[src/rtl/uart_rx_responder.sv]
// uart_rx_responder
//   Receive half of the memory-mapped UART. Deserialises 8N1 frames (8E1 when
//   UART_RX_PARITY_EN is defined) from rx, stores complete bytes in a FIFO and
//   serves CPU loads through uart_read_en / rd_data.
//
// Ports
//   clk          system clock, rising edge
//   reset        asynchronous, active-low reset
//   rx           serial input, idle high, asynchronous to clk
//   uart_read_en CPU read strobe; pops one FIFO entry per asserted cycle
//   rd_data      {22'b0, overflow, rx_valid, head_byte}; head_byte is 0 when empty
//   rx_valid     FIFO not empty
//   overflow     sticky: a complete byte was dropped because the FIFO was full
//   frame_err    one-cycle pulse on a bad stop bit (or bad parity)
//
// Configuration macro
//   UART_RX_PARITY_EN  adds an even-parity bit after the data bits (8E1 framing)
module uart_rx_responder #(
  parameter int unsigned CLK_FREQ   = 100_000_000,
  parameter int unsigned BAUD       = 9600,
  parameter int unsigned FIFO_DEPTH = 16
) (
  input  logic        clk,
  input  logic        reset,
  input  logic        rx,
  input  logic        uart_read_en,
  output logic [31:0] rd_data,
  output logic        rx_valid,
  output logic        overflow,
  output logic        frame_err
);

  localparam int unsigned ClksPerBit = CLK_FREQ / BAUD;
  localparam int unsigned CntW       = $clog2(ClksPerBit + 1);
  localparam int unsigned PtrW       = $clog2(FIFO_DEPTH);
  localparam int unsigned CountW     = $clog2(FIFO_DEPTH + 1);

  localparam logic [CntW-1:0]   CntFull   = CntW'(ClksPerBit);
  localparam logic [CntW-1:0]   CntHalf   = CntW'(ClksPerBit / 2);
  localparam logic [CountW-1:0] CountFull = CountW'(FIFO_DEPTH);

`ifdef UART_RX_PARITY_EN
  typedef enum logic [2:0] {StIdle, StStart, StData, StParity, StStop, StBreak} state_e;
`else
  typedef enum logic [2:0] {StIdle, StStart, StData, StStop, StBreak} state_e;
`endif

  // Input synchroniser; resets to the idle line level so reset never looks like a start bit.
  logic rx_meta_q, rx_s;

  always_ff @(posedge clk or negedge reset) begin
    if (!reset) begin
      rx_meta_q <= 1'b1;
      rx_s      <= 1'b1;
    end else begin
      rx_meta_q <= rx;
      rx_s      <= rx_meta_q;
    end
  end

  // Receive FSM
  state_e          state_q;
  logic [CntW-1:0] cnt_q;
  logic [2:0]      bit_cnt_q;
  logic [7:0]      shift_q;
  logic            frame_err_q;
  logic            tick;
  logic            parity_ok;
  logic            push;

`ifdef UART_RX_PARITY_EN
  logic parity_q;
  assign parity_ok = ~(^{parity_q, shift_q});
`else
  assign parity_ok = 1'b1;
`endif

  // Sample point: counter reaches 1, then reloads a full bit period.
  assign tick = (cnt_q == CntW'(1));
  assign push = (state_q == StStop) && tick && rx_s && parity_ok;

  always_ff @(posedge clk or negedge reset) begin
    if (!reset) begin
      state_q     <= StIdle;
      cnt_q       <= '0;
      bit_cnt_q   <= '0;
      shift_q     <= '0;
      frame_err_q <= 1'b0;
`ifdef UART_RX_PARITY_EN
      parity_q    <= 1'b0;
`endif
    end else begin
      frame_err_q <= 1'b0;
      if (state_q != StIdle && state_q != StBreak) begin
        cnt_q <= tick ? CntFull : cnt_q - CntW'(1);
      end
      case (state_q)
        StIdle: begin
          if (!rx_s) begin
            state_q   <= StStart;
            cnt_q     <= CntHalf;
            bit_cnt_q <= '0;
          end
        end
        StStart: begin
          if (tick) state_q <= rx_s ? StIdle : StData;
        end
        StData: begin
          if (tick) begin
            shift_q   <= {rx_s, shift_q[7:1]};
            bit_cnt_q <= bit_cnt_q + 3'd1;
            if (bit_cnt_q == 3'd7) begin
`ifdef UART_RX_PARITY_EN
              state_q <= StParity;
`else
              state_q <= StStop;
`endif
            end
          end
        end
`ifdef UART_RX_PARITY_EN
        StParity: begin
          if (tick) begin
            parity_q <= rx_s;
            state_q  <= StStop;
          end
        end
`endif
        StStop: begin
          if (tick) begin
            if (rx_s) begin
              // Good stop bit; a parity mismatch still discards the byte.
              frame_err_q <= ~parity_ok;
              state_q     <= StIdle;
            end else begin
              frame_err_q <= 1'b1;
              state_q     <= StBreak;
            end
          end
        end
        StBreak: begin
          if (rx_s) state_q <= StIdle;
        end
        default: state_q <= StIdle;
      endcase
    end
  end

  // Receive FIFO
  logic [7:0]        mem_q [FIFO_DEPTH];
  logic [PtrW-1:0]   wr_ptr_q, rd_ptr_q;
  logic [CountW-1:0] count_q;
  logic              overflow_q;
  logic              full, pop, do_push;
  logic [7:0]        head_byte;

  assign full     = (count_q == CountFull);
  assign rx_valid = (count_q != '0);
  assign pop      = uart_read_en && rx_valid;
  // When full, a same-cycle pop frees the slot being written.
  assign do_push  = push && (!full || pop);

  always_ff @(posedge clk) begin
    if (do_push) mem_q[wr_ptr_q] <= shift_q;
  end

  always_ff @(posedge clk or negedge reset) begin
    if (!reset) begin
      wr_ptr_q   <= '0;
      rd_ptr_q   <= '0;
      count_q    <= '0;
      overflow_q <= 1'b0;
    end else begin
      if (do_push) wr_ptr_q <= wr_ptr_q + PtrW'(1);
      if (pop)     rd_ptr_q <= rd_ptr_q + PtrW'(1);
      if (do_push && !pop)      count_q <= count_q + CountW'(1);
      else if (pop && !do_push) count_q <= count_q - CountW'(1);
      if (pop)               overflow_q <= 1'b0;
      else if (push && full) overflow_q <= 1'b1;
    end
  end

  assign head_byte = rx_valid ? mem_q[rd_ptr_q] : 8'h00;
  assign overflow  = overflow_q;
  assign frame_err = frame_err_q;
  assign rd_data   = {22'b0, overflow_q, rx_valid, head_byte};

endmodule
[config.mk]
export PLATFORM = ihp-sg13g2
export DESIGN_NAME = uart_rx_responder
export DESIGN_NICKNAME = d
export VERILOG_FILES = /design/src/rtl/uart_rx_responder.sv
export SDC_FILE = /design/constraint.sdc
export NUM_CORES = 1
export LEC_CHECK = 0
export BUFFER_PORTS_ARGS = -buffer_cell sg13g2_buf_2
export CORE_MARGIN = 17
export CORE_UTILIZATION = 38
export CTS_CLUSTER_SIZE = 5
export DETAILED_ROUTE_END_ITERATION = 7
export SLEW_MARGIN = 25
export SYNTH_ARGS = -nofsm -noshare
export SYNTH_HDL_FRONTEND = slang
export SYNTH_SLANG_ARGS = --single-unit
[constraint.sdc]
create_clock -name clk -period 1.4 [get_ports clk]
set_input_delay 0 -clock clk [delete_from_list [all_inputs] [get_ports clk]]
set_output_delay 0 -clock clk [all_outputs]
set_load 0.05 [all_outputs]
Yosys cells after proc, flatten, opt, wreduce, memory -nomap -nowiden. Memories as Yosys holds them, arrays and structs flattened. Cells that the tools add are included.

Output and inout port bits: 35. Bits in registers: 45. Logic and storage cells: 79. Memories kept: 1. Input bits: 4. Bits in writable memories: 128.

Muxes and demuxes: 26. Equality and inequality tests: 14. Add/subtract/negate cells: 6. Reductions and logical operators: 21.

Memories: mem_q (words 16, width 8, read ports 1, clocked after Yosys merged registers in 0, write ports 1, line 150) `logic [7:0] mem_q [FIFO_DEPTH];`.

Operator list (number): 14-bit 2-to-1 mux (4); 3-bit 2-to-1 mux (9); 3-bit case mux with 5 select lines (1); 14-bit by 1-bit equality test with 1-bit output (second input constant) (1); 14-bit by 1-bit subtractor with 14-bit output (second input constant) (1); 2-bit inequality test (second input constant) (6); 5-bit 2-to-1 mux (2); 4-bit by 1-bit adder with 4-bit output (second input constant) (2); 1-bit logical AND (8); 8-bit 2-to-1 mux (1); 1-bit 2-to-1 mux (7); 3-bit by 2-bit equality test with 1-bit output (second input constant) (2); 3-bit equality test (second input constant) (2); 3-bit case mux with 2 select lines (1); 6-bit AND reduction (1); 2-bit nonzero test (3); 5-bit by 1-bit adder with 5-bit output (second input constant) (1); 5-bit equality test (second input constant) (1); 5-bit nonzero test (1); 5-bit by 1-bit subtractor with 5-bit output (second input constant) (1); 3-bit by 1-bit adder with 3-bit output (second input constant) (1); 3-bit by 1-bit equality test with 1-bit output (second input constant) (1); 1-bit logical NOT (3); 3-bit logical NOT (1); 6 further kinds (6).

Longest topological paths before layout. Gate-level depths: netlist of the first run.

Word-level depth: 8. Depth in mapped cells: 8. Depth with buffers taken out: 5.

Worst setup path after synthesis of the first run. No wires, ideal clock.

Path type: register to register. Start point: register state_q[0]. End point: memory mem_q[4][1]. Cell stages (with the launch flop): 9. Data arrival time: 1288 ps. Clock period less this slack: 1410 ps. Path buffers: 3. Setup time: 122 ps. Required time: 1278 ps. Setup slack: -10 ps. Cells stage by stage: dfrbpq_1 buf_16 nor2b_2 nand4_1 or4_1 buf_2 nor4_2 buf_2 mux2_1.

Word-level cells in the longest chain between the ends: 6.

RTL lines: from (decl) (line 62) `state_e state_q;`; from (signal assigned) (line 84) `state_q <= StIdle;`; from (signal assigned) (line 100) `state_q <= StStart;`; from (signal assigned) (line 106) `if (tick) state_q <= rx_s ? StIdle : StData;`; 3-bit by 2-bit equality test with 1-bit output (line 80) `assign push = (state_q == StStop) && tick && rx_s && parity_ok;`; 1-bit logical AND (2 in a row) (line 80); 1-bit logical AND (line 161) `assign do_push = push && (!full || pop);`; 1-bit 2-to-1 mux (line 164) `if (do_push) mem_q[wr_ptr_q] <= shift_q;`; 1-bit 2-to-1 mux (implied by the code) (line 164); to (decl) (line 150).

No other way between the ends.

Worst setup path after layout of the first run.
Start point: register rd_ptr_q[0]. End point: output port rd_data[3].

Word-level cells in the longest chain between the ends: 2.

RTL lines: from (decl) (line 151) `logic [PtrW-1:0] wr_ptr_q, rd_ptr_q;`; from (signal assigned) (line 175) `if (pop) rd_ptr_q <= rd_ptr_q + PtrW'(1);`; memory read 16 x 8 bit; 8-bit 2-to-1 mux (line 183) `assign head_byte = rx_valid ? mem_q[rd_ptr_q] : 8'h00;`; to (decl) (line 27) `output logic [31:0] rd_data,`.

No other way between the ends.

==> summary.md, run 1 <==
| Metric | Value |
|---|---|
| Crit path kind | flop to output pin |
| PnR worst setup slack | -0.0475 ns |
| I/O pin count | 39 |
| Yosys top cell area share | 0.557 |
| Syn Area/Cell | 24.4 sq um |
| # rows | 52 |
| Area growth syn-to-layout | 26.2% |
| Crit-path max cell delay | 0.26 ns |
| Remaining global-route overflow | 0 |
| Worst Setup Start Kind | flop |
| CP most frequent cell | buf_8 |
| Share of cells above drive strength 1 | 0.176 |
| Synth Instances | 625 |
| Most common cell after layout, fill and taps aside | dfrbpq_1 |
| Final Cycle Share | 1.03 |
| Worst Skew | 0.00702 ns |
| Worst R2R Path Depth | 8 |
| Clock Latency Late Sink | 0.37 ns |
| R2R Path End | mem_q[1][7]$_DFFE_PP_ |
| Total track usage | 0.0617 |
| Total iterations of the first detailed-routing run | 4 |
| Fin nets | 898 |
| GPL Wtd Cong | 0.441 |
| Die outline height | 234 um |
| Violated checks | max-fanout violations, negative setup slack |
| CTS H-Tree Depth | 5 |
| CP top delay family | multiplexers |
| Final Power | 15.6 mW |
| Status | finished with violations |
| CTS Buffer Depth | 3 |
| Worst Path Buf+Inv | 3 |
| Total core area | 0.0392 sq mm |
| Most frequent cells in the layout | dfrbpq_1 (166), mux2_1 (139), tiehi (128), buf_1 (76), buf_8 (63) |
| Number of max-cap violations | 0 |
| CTS tree | built |
| Vias/cell | 5.75 |
| Hold path endpoint | rx_meta_q$_DFF_PN1_ |
| Setup Viol. Count Final | 6 |
| Starting DRT DRC Count | 195 |
| CTS Root Cell | buf_8 |
| I/O Buffers | 16 |
| Synth Register Bits | 173 |
| F_max | 691 MHz |
| Metal4 Routed Length | 234 um |
| Num CTS Buffers | 49 |
| Clock Pin Slew Worst Setup and Hold Paths | 0.03 ns |
| Worst hold path class | primary input to flop |
| Initial core utilization | 0.388 |
| Synth Flop Type | dfrbpq_1 |
| WL Metal2 | 13,800 um |
| Rel. slew slack | 0.897 |
| Kind of end point of the critical path | output pin |
| Worst Min Path Start | rx |
| Layout Cells excl Fill | 905 |
| Global-route wire length before repair | 39,100 um |
| Clk sinks | 173 |
| Final hold violation count | 0 |
| YS warnings | 1 |
| Pre-CTS setup slack | -0.0227 ns |
| Vias post-DR | 5,201 |
| Number of cells on the worst hold path | 3 |
| Synth cell types | 38 |
| Unrepaired setup endpoints after global routing | yes |
| Post-DP HPWL | 18,000 um |
| Crit path launch | rd_ptr_q[0]$_DFFE_PN0P_ |
| Tmin final | 1.45 ns |
| Leakage | 1400 nW |
| Peak VDD IR | 8.06 mV |
| Routed wl Metal3 | 11,300 um |
| # diodes | 0 |
| Share of the yosys chip area belonging to registers | 0.557 |
| Well Taps | 0 |
| Initial antenna violation count | 0 |
| Final wirelength | 25,400 um |
| Die area | 0.0548 sq mm |
| WL/cell | 28.1 um |
| WP data arrival | 1.45 ns |
| Worst Max-Slew Pin Slew | 0.259 ns |
| Final Util | 0.489 |
| WP data required | 1.40 ns |
| Worst hold slack | 0.106 ns |
| FILL cells | 2,087 |
| Flop-to-flop setup slack | 0.01 ns |
| DRC | 0 |
| CP max FO | 4 |
| Reg2reg start | state_q[1]$_DFFE_PN0P_ |
| Chip Width | 234 um |
| Largest net degree at the start of global routing | 17 |
| Worst-path cell chain | buf_8, buf_8, mux4_1, mux4_1, and2_1, buf_8 |
| Slew Limit Fails | 0 |
| Top cells by area, synth | dfrbpq_1 (56%), mux2_1 (17%), mux4_1 (10%) |
| Critical path's slowest cell | mux4_1 |
| ANT nets after route | 0 |
| Cell taking the most area after synthesis | dfrbpq_1 |
| Cells after DPL | 815 |
| Post-Syn Area | 0.0152 sq mm |
| PwrDens | 815 mW/mm^2 |
| Max-fanout violation count | 1 |
| Vias in the first global route | 5,585 |
-- sequential cells by signal, indices dropped and copies added (netlist names) --
register / cells
bit_cnt_q: 3
cnt_q: 14
count_q: 5
frame_err: 1
mem_q: 128
overflow: 1
rd_ptr_q: 4
rx_meta_q: 1
rx_s: 1
shift_q: 8
state_q: 3
wr_ptr_q: 4
-- area by class of cell --
cell class | instances | area [sq um] | share of cell area
flip-flops and latches | 173 | 8490 | 0.442
multi-input cells | 355 | 5990 | 0.312
repair buffers | 156 | 2010 | 0.105
clock buffers | 49 | 1500 | 0.0783
tie cells | 150 | 1090 | 0.0567
clock inverters | 13 | 70.8 | 0.00368
inverters | 9 | 49.0 | 0.00255
-- worst max path at each step --
stage / endpoint / depth (start not counted)
finish: rd_data[3] / 6
CTS: rd_data[3] / 6
global placement: mem_q[11][6]$_DFFE_PP_ / 8
detailed placement: mem_q[13][7]$_DFFE_PP_ / 5
floorplan: mem_q[4][1]$_DFFE_PP_ / 8
global route: rd_data[5] / 6
-- Yosys cell counts, types with 2 or more instances --
library cell / n
dfrbpq_1: 173
mux2_1: 139
buf_1: 58
mux4_1: 40
nor2_1: 23
nand3_1: 17
buf_2: 16
xnor2_1: 14
and2_1: 11
nand4_1: 11
nor2b_1: 11
nor3_1: 11
nor4_1: 11
nand2_1: 10
inv_1: 9
a21oi_1: 8
buf_4: 7
o21ai_1: 7
xor2_1: 7
nand2b_1: 6
or4_1: 5
buf_8: 4
a221oi_1: 3
a21o_1: 2
and3_1: 2
and4_1: 2
nand3b_1: 2
nor2b_2: 2
nor3_2: 2
nor4_2: 2
or2_1: 2
or3_1: 2
-- stage by stage --
stage / TNS (ns) / instance area (sq um)
3_3_place_gp: 0 / 16800
2_1_floorplan: 0 / 16300
6_report: -0.182 / 19200
4_1_cts: -0.481 / 18800
5_1_grt: -3.12 / 19200
3_5_place_dp: -0.135 / 16800
-- tightest hold or removal path: cells and delay by family --
kind / cells / cell delay, ns
buffers and inverters: 3 / 0.43
-- report_power, final --
group | internal, mW | switching, mW | total [mW]
logic | 2.14 | 1.15 | 3.29
clock network | 3.42 | 1.62 | 5.03
registers | 7.13 | 0.185 | 7.32
total | 12.7 | 2.95 | 15.6
-- cell families after synthesis --
kind of cell | Yosys count | share of synthesized area
muxes | 179 | 0.266
DFF | 173 | 0.557
and+or+nand+nor | 134 | 0.0858
buffers and inverters | 95 | 0.0563
AOI/OAI and AO/OA | 21 | 0.0142
xor gates and xnor gates | 21 | 0.0200
other | 2 | 0.000954
-- timing repair --
| item | in CTS | in global routing |
|---|---|---|
| resized for setup | 41 | 43 |
| pin swaps | 1 | 11 |
| hold buffers | 3 | 0 |
| endpoints found under the hold margin | 11 | 0 |
| setup buffers | 5 | 20 |
| endpoints found under the setup margin | 27 | 140 |
-- metal layers --
layer / track usage / part of all wire / vias to the layer above
Metal5: 0 / 0 / -
Metal4: 0 / 0.0092 / 0
Metal3: 0.102 / 0.45 / 53
Metal2: 0.149 / 0.54 / 2344
Metal1: - / - / 2804
Note: power is estimated with default switching activity, not from simulation.
==> run 2: changes to the inputs <==
ABC_AREA = 1   (was not set)
CORE_UTILIZATION = 40   (was 38)
==> summary.md, run 2 <==
| Metric | Value |
|---|---|
| Final Cycle Share | 1.12 |
| Num CTS Buffers | 49 |
| Vias in the first global route | 7,479 |
| YS warnings | 1 |
| GPL Wtd Cong | 0.476 |
| Chip Width | 230 um |
| Synth cell types | 32 |
| WP data required | 1.63 ns |
| I/O Buffers | 16 |
| Rel. slew slack | 0.891 |
| Final wirelength | 31,100 um |
| Crit path kind | flop to flop |
| Post-Syn Area | 0.0154 sq mm |
| Initial antenna violation count | 0 |
| F_max | 637 MHz |
| Kind of end point of the critical path | flop |
| Max-fanout violation count | 1 |
| ANT nets after route | 0 |
| Die outline height | 230 um |
| PwrDens | 814 mW/mm^2 |
| Clk sinks | 173 |
| Remaining global-route overflow | 0 |
| CP max FO | 8 |
| Setup Viol. Count Final | 132 |
| Yosys top cell area share | 0.549 |
| Worst Setup Start Kind | flop |
| Top-count cell post-synth | nand2_1 |
| Worst Skew | 0.00890 ns |
| Critical path's slowest cell | dfrbpq_1 |
| CTS Buffer Depth | 3 |
| # rows | 51 |
| Slew Limit Fails | 0 |
| Die area | 0.0531 sq mm |
| Largest net degree at the start of global routing | 17 |
| DRC | 0 |
| # diodes | 0 |
| Layout Cells excl Fill | 1,337 |
| Vias post-DR | 7,409 |
| CTS tree | built |
| Most frequent cells in the layout | dfrbpq_1 (161), nand2_1 (148), o21ai_1 (137), tiehi (128), nand3_1 (116) |
| Fin nets | 1,330 |
| Synth cell count leaders | nand2_1 (186), dfrbpq_1 (173), o21ai_1 (137) |
| Flop-to-flop setup slack | -0.17 ns |
| Initial core utilization | 0.409 |
| FILL cells | 2,033 |
| WL/cell | 23.2 um |
| Starting DRT DRC Count | 362 |
| Vias/cell | 5.54 |
| Crit-path max cell delay | 0.18 ns |
| Clock Pin Slew Worst Setup and Hold Paths | 0.03 ns |
| Worst Max-Slew Pin Slew | 0.272 ns |
| Tmin final | 1.57 ns |
| Final Power | 16.7 mW |
| Violated checks | max-fanout violations, negative setup slack |
| Synth Flop Type | dfrbpq_1 |
| CTS Root Cell | buf_8 |
| Total iterations of the first detailed-routing run | 5 |
| Worst-path cell chain | nor2_2, inv_1, nor4_2, nand3_1, nand2b_2, nor2_2, nand3_1, buf_4, buf_8, o21ai_1 |
| CTS H-Tree Depth | 5 |
| Cells after DPL | 1,215 |
| Syn Area/Cell | 15.7 sq um |
| Area growth syn-to-layout | 33.3% |
| Leakage | 1220 nW |
| Synth Instances | 981 |
| Peak VDD IR | 10.7 mV |
| Worst hold slack | 0.0996 ns |
| WP data arrival | 1.80 ns |
| Largest regs | mem_q: 128 flops, cnt_q: 14 flops, shift_q: 8 flops |
| Total track usage | 0.0776 |
| I/O pin count | 39 |
| DP Area | 0.0173 sq mm |
| Unrepaired setup endpoints after global routing | yes |
| Total core area | 0.0378 sq mm |
| Largest register FFs | 128 |
| Worst hold path class | primary input to flop |
| Post-DP HPWL | 22,400 um |
| Global-route wire length before repair | 48,000 um |
| Top cells by area, synth | dfrbpq_1 (55%), nand2_1 (8.8%), o21ai_1 (8.1%) |
| Reg with most FFs | mem_q |
| PnR worst setup slack | -0.169 ns |
| Final hold violation count | 0 |
| Number of max-cap violations | 0 |
| CP top delay family | simple AND/OR/NAND/NOR gates |
| Clock Latency Late Sink | 0.37 ns |
| Share of cells above drive strength 1 | 0.217 |
| Synth Register Bits | 173 |
| Share of the yosys chip area belonging to registers | 0.549 |
| Fin area | 0.0206 sq mm |
| Well Taps | 0 |
| Cell taking the most area after synthesis | dfrbpq_1 |
| Worst Path Buf+Inv | 3 |
| Most common cell after layout, fill and taps aside | dfrbpq_1 |
| Status | finished with violations |
==> run 2: logic make-up after synthesis <==
family                 Yosys count  synth area share
flip-flops                     173             0.549
AND/OR/NAND/NOR                450             0.245
XOR/XNOR                         7           0.00659
buffers and inverters          145            0.0749
AO/OA/AOI/OAI                  204             0.123
other                            2          0.000941
==> run 2: cell type report <==
| class | count | area (sq um) | share of cell area |
|---|---|---|---|
| clock buffer | 49 | 1500 | 0.0732 |
| clock inverter | 13 | 70.8 | 0.00344 |
| inverter | 55 | 318 | 0.0154 |
| multi-input combinational | 661 | 6070 | 0.295 |
| sequential | 173 | 8500 | 0.413 |
| tie | 150 | 1090 | 0.0529 |
| timing repair buffer | 236 | 3020 | 0.147 |
==> run 2: what timing repair did <==
item / 4_1_cts / 5_1_grt
endpoints found under the setup margin: 121 / 154
setup buffers: 23 / 37
resized for setup: 115 / 94
hold endpoints to repair: 7 / 0
pin swaps: 31 / 49
hold buffers: 3 / 0
==> run 2: path summary, 6_finish.rpt <==
check                               startpoint                 endpoint  depth (start not counted)
min in group asynchronous                reset   state_q[2]$_DFFE_PN0P_                          2
hold / removal                              rx      rx_meta_q$_DFF_PN1_                          3
hold reg to reg            rx_meta_q$_DFF_PN1_           rx_s$_DFF_PN1_                          0
setup / recovery            cnt_q[4]$_DFF_PN0_   mem_q[13][0]$_DFFE_PP_                         10
max in group asynchronous                reset  wr_ptr_q[1]$_DFFE_PN0P_                          4
setup reg to reg            cnt_q[4]$_DFF_PN0_   mem_q[13][0]$_DFFE_PP_                         10
==> run 2: routing by layer <==
metal | track usage | vias to the layer above | wire length, um | share of wire
Metal1 | - | 3915 | - | -
Metal2 | 0.190 | 3346 | 16500 | 0.53
Metal3 | 0.127 | 148 | 13600 | 0.44
Metal5 | 0 | - | 0 | 0
Metal4 | 0 | 0 | 937 | 0.030
==> run 2: report_power, final <==
| part | switching (mW) | total (mW) | internal (mW) |
|---|---|---|---|
| Combinational | 2.51 | 4.40 | 1.89 |
| Sequential | 0.182 | 7.29 | 7.11 |
| Clock | 1.62 | 5.04 | 3.42 |
| Total | 4.31 | 16.7 | 12.4 |
==> run 2: worst min-delay path, stage by stage <==
cell and delay, ns:
dlygate4sd3_1 0.34, buf_2 0.07, inv_1 0.02
==> run 2: metrics by stage <==
stage                     setup WS [ns]  TNS (ns)  utilization
after detailed placement         -0.108     -5.71        0.458
after CTS                       -0.0850     -3.74        0.526
after global placement          -0.0621     -2.20        0.458
after floorplan                  0.0974         0            -
final                            -0.169    -13.69        0.545
after global routing             -0.256    -26.04        0.545
==> run 3: changes to the inputs <==
CORE_UTILIZATION = 45   (was 40)
PLACE_DENSITY = 0.69   (was not set)
==> summary.md, run 3 (synthesized netlist as in run 2, its figures left out) <==
| Metric | Value |
|---|---|
| WP data required | 1.63 ns |
| Die outline height | 219 um |
| Share of cells above drive strength 1 | 0.195 |
| GPL Wtd Cong | 0.458 |
| # diodes | 0 |
| Unrepaired setup endpoints after global routing | yes |
| Global-route wire length before repair | 47,200 um |
| Reg with most FFs | mem_q |
| Fin nets | 1,327 |
| Layout Cells excl Fill | 1,334 |
| Violated checks | max-fanout violations, negative setup slack |
| Clock Pin Slew Worst Setup and Hold Paths | 0.03 ns |
| Num CTS Buffers | 49 |
| FILL cells | 1,665 |
| Most common cell after layout, fill and taps aside | dfrbpq_1 |
| Worst hold path class | primary input to flop |
| Vias post-DR | 7,433 |
| Final wirelength | 30,400 um |
| CTS Buffer Depth | 3 |
| Worst Setup Start Kind | flop |
| Multi-input gate area | 0.00600 sq mm |
| Number of max-cap violations | 0 |
| Vias in the first global route | 7,477 |
| CTS Root Cell | buf_8 |
| Peak VDD IR | 18.7 mV |
| Final Cycle Share | 1.14 |
| Crit-path max cell delay | 0.18 ns |
| Largest net degree at the start of global routing | 17 |
| # rows | 48 |
| Critical path's slowest cell | dfrbpq_2 |
| Worst Skew | 0.00407 ns |
| Initial core utilization | 0.460 |
| Area growth syn-to-layout | 34.1% |
| Post-DP HPWL | 21,300 um |
| Die area | 0.0480 sq mm |
| Most frequent cells in the layout | dfrbpq_1 (168), nand2_1 (154), o21ai_1 (137), tiehi (128), nand3_1 (116) |
| I/O Buffers | 16 |
| Total track usage | 0.0835 |
| Cells after DPL | 1,203 |
| Register area | 0.00848 sq mm |
| WL/cell | 22.8 um |
| F_max | 626 MHz |
| Vias/cell | 5.57 |
| Slew Limit Fails | 0 |
| CP most frequent cell | nand3_1 |
| DRC | 0 |
| Chip Width | 219 um |
| WP data arrival | 1.83 ns |
| Final Power | 16.8 mW |
| Setup Viol. Count Final | 136 |
| Final hold violation count | 0 |
| Total core area | 0.0335 sq mm |
| Rel. slew slack | 0.898 |
| Worst Max-Slew Pin Slew | 0.255 ns |
| Fin area | 0.0207 sq mm |
| DP Area | 0.0172 sq mm |
| Largest register FFs | 128 |
| Well Taps | 0 |
| I/O pin count | 39 |
| Tmin final | 1.60 ns |
| CP max FO | 7 |
| Crit path kind | flop to flop |
| Max-fanout violation count | 1 |
| Largest regs | mem_q: 128 flops, cnt_q: 14 flops, shift_q: 8 flops |
| CP top delay family | simple AND/OR/NAND/NOR gates |
| Status | finished with violations |
| Leakage | 961 nW |
| Worst-path cell chain | nor2_2, nand3_1, nor4_2, nand3_1, nand2b_2, nor2_2, buf_1, nand3_1, buf_4, buf_8, o21ai_1 |
| Pre-CTS setup slack | -0.0830 ns |
| Starting DRT DRC Count | 356 |
| Post-route setup TNS | -16.02 ns |
| PwrDens | 814 mW/mm^2 |
| Worst Path Buf+Inv | 3 |
| Final Util | 0.617 |
| Total iterations of the first detailed-routing run | 5 |
| ANT nets after route | 0 |
| Worst hold slack | 0.0940 ns |
| Kind of end point of the critical path | flop |
| CTS tree | built |
| Clk sinks | 173 |
| Clock Latency Late Sink | 0.37 ns |
| PnR worst setup slack | -0.197 ns |
| CTS H-Tree Depth | 5 |
| Remaining global-route overflow | 0 |
| Initial antenna violation count | 0 |
==> run 3: cell types whose count changed in the layout (fill, tap and decap cells not counted), moves of 3 or more <==
cell	change
buf_1	+3
buf_16	+4
buf_2	-13
buf_4	-6
buf_8	+9
dfrbpq_1	+7
dfrbpq_2	-7
inv_2	-3
nand2_1	+6
nand2_2	-6
nor2_1	+5
nor2_2	-5
==> run 3: what timing repair did <==
item	CTS	global route
hold endpoints to repair	3	0
setup buffers	38	29
setup endpoints to repair	105	160
hold buffers	3	0
gates resized for setup	99	100
pin swaps	26	38
==> run 3: routing by layer <==
| metal | track usage | vias to the layer above | wire length [um] |
|---|---|---|---|
| Metal1 | - | 3912 | - |
| Metal2 | 0.211 | 3356 | 16600 |
| Metal3 | 0.132 | 163 | 12900 |
| Metal4 | 0.0000913 | 2 | 944 |
| Metal5 | 0 | - | 0 |
==> run 3: final timing paths <==
path / start / endpoint / slack [ns] / cells after the start
max in group asynchronous: reset / shift_q[0]$_DFFE_PN0P_ / 0.85 / 3
max: cnt_q[1]$_DFF_PN0_ / mem_q[12][4]$_DFFE_PP_ / -0.20 / 11
min: rx / rx_meta_q$_DFF_PN1_ / 0.09 / 3
min in group asynchronous: reset / cnt_q[12]$_DFF_PN0_ / 0.22 / 2
min reg2reg: rx_meta_q$_DFF_PN1_ / rx_s$_DFF_PN1_ / 0.19 / 0
max reg2reg: cnt_q[1]$_DFF_PN0_ / mem_q[12][4]$_DFFE_PP_ / -0.20 / 11
==> run 3: cell type report <==
class                   count  area share
flip-flops and latches    173       0.410
tie cells                 150      0.0526
clock inverters            13     0.00342
inverters                  55      0.0153
multi-input cells         661       0.290
repair buffers            233       0.156
clock buffers              49      0.0727
==> run 3: report_power, final <==
group	switching (mW)	internal, mW
combinational	2.46	2.05
clock	1.64	3.42
sequential	0.178	7.09
total	4.28	12.6
==> run 3: worst register-to-register path: stages (launching register included) <==
cell and delay, ns:
dfrbpq_2 0.18, nor2_2 0.05, nand3_1 0.11, nor4_2 0.18, nand3_1 0.12, nand2b_2 0.17
nor2_2 0.15, buf_1 0.11, nand3_1 0.09, buf_4 0.12, buf_8 0.08, o21ai_1 0.10
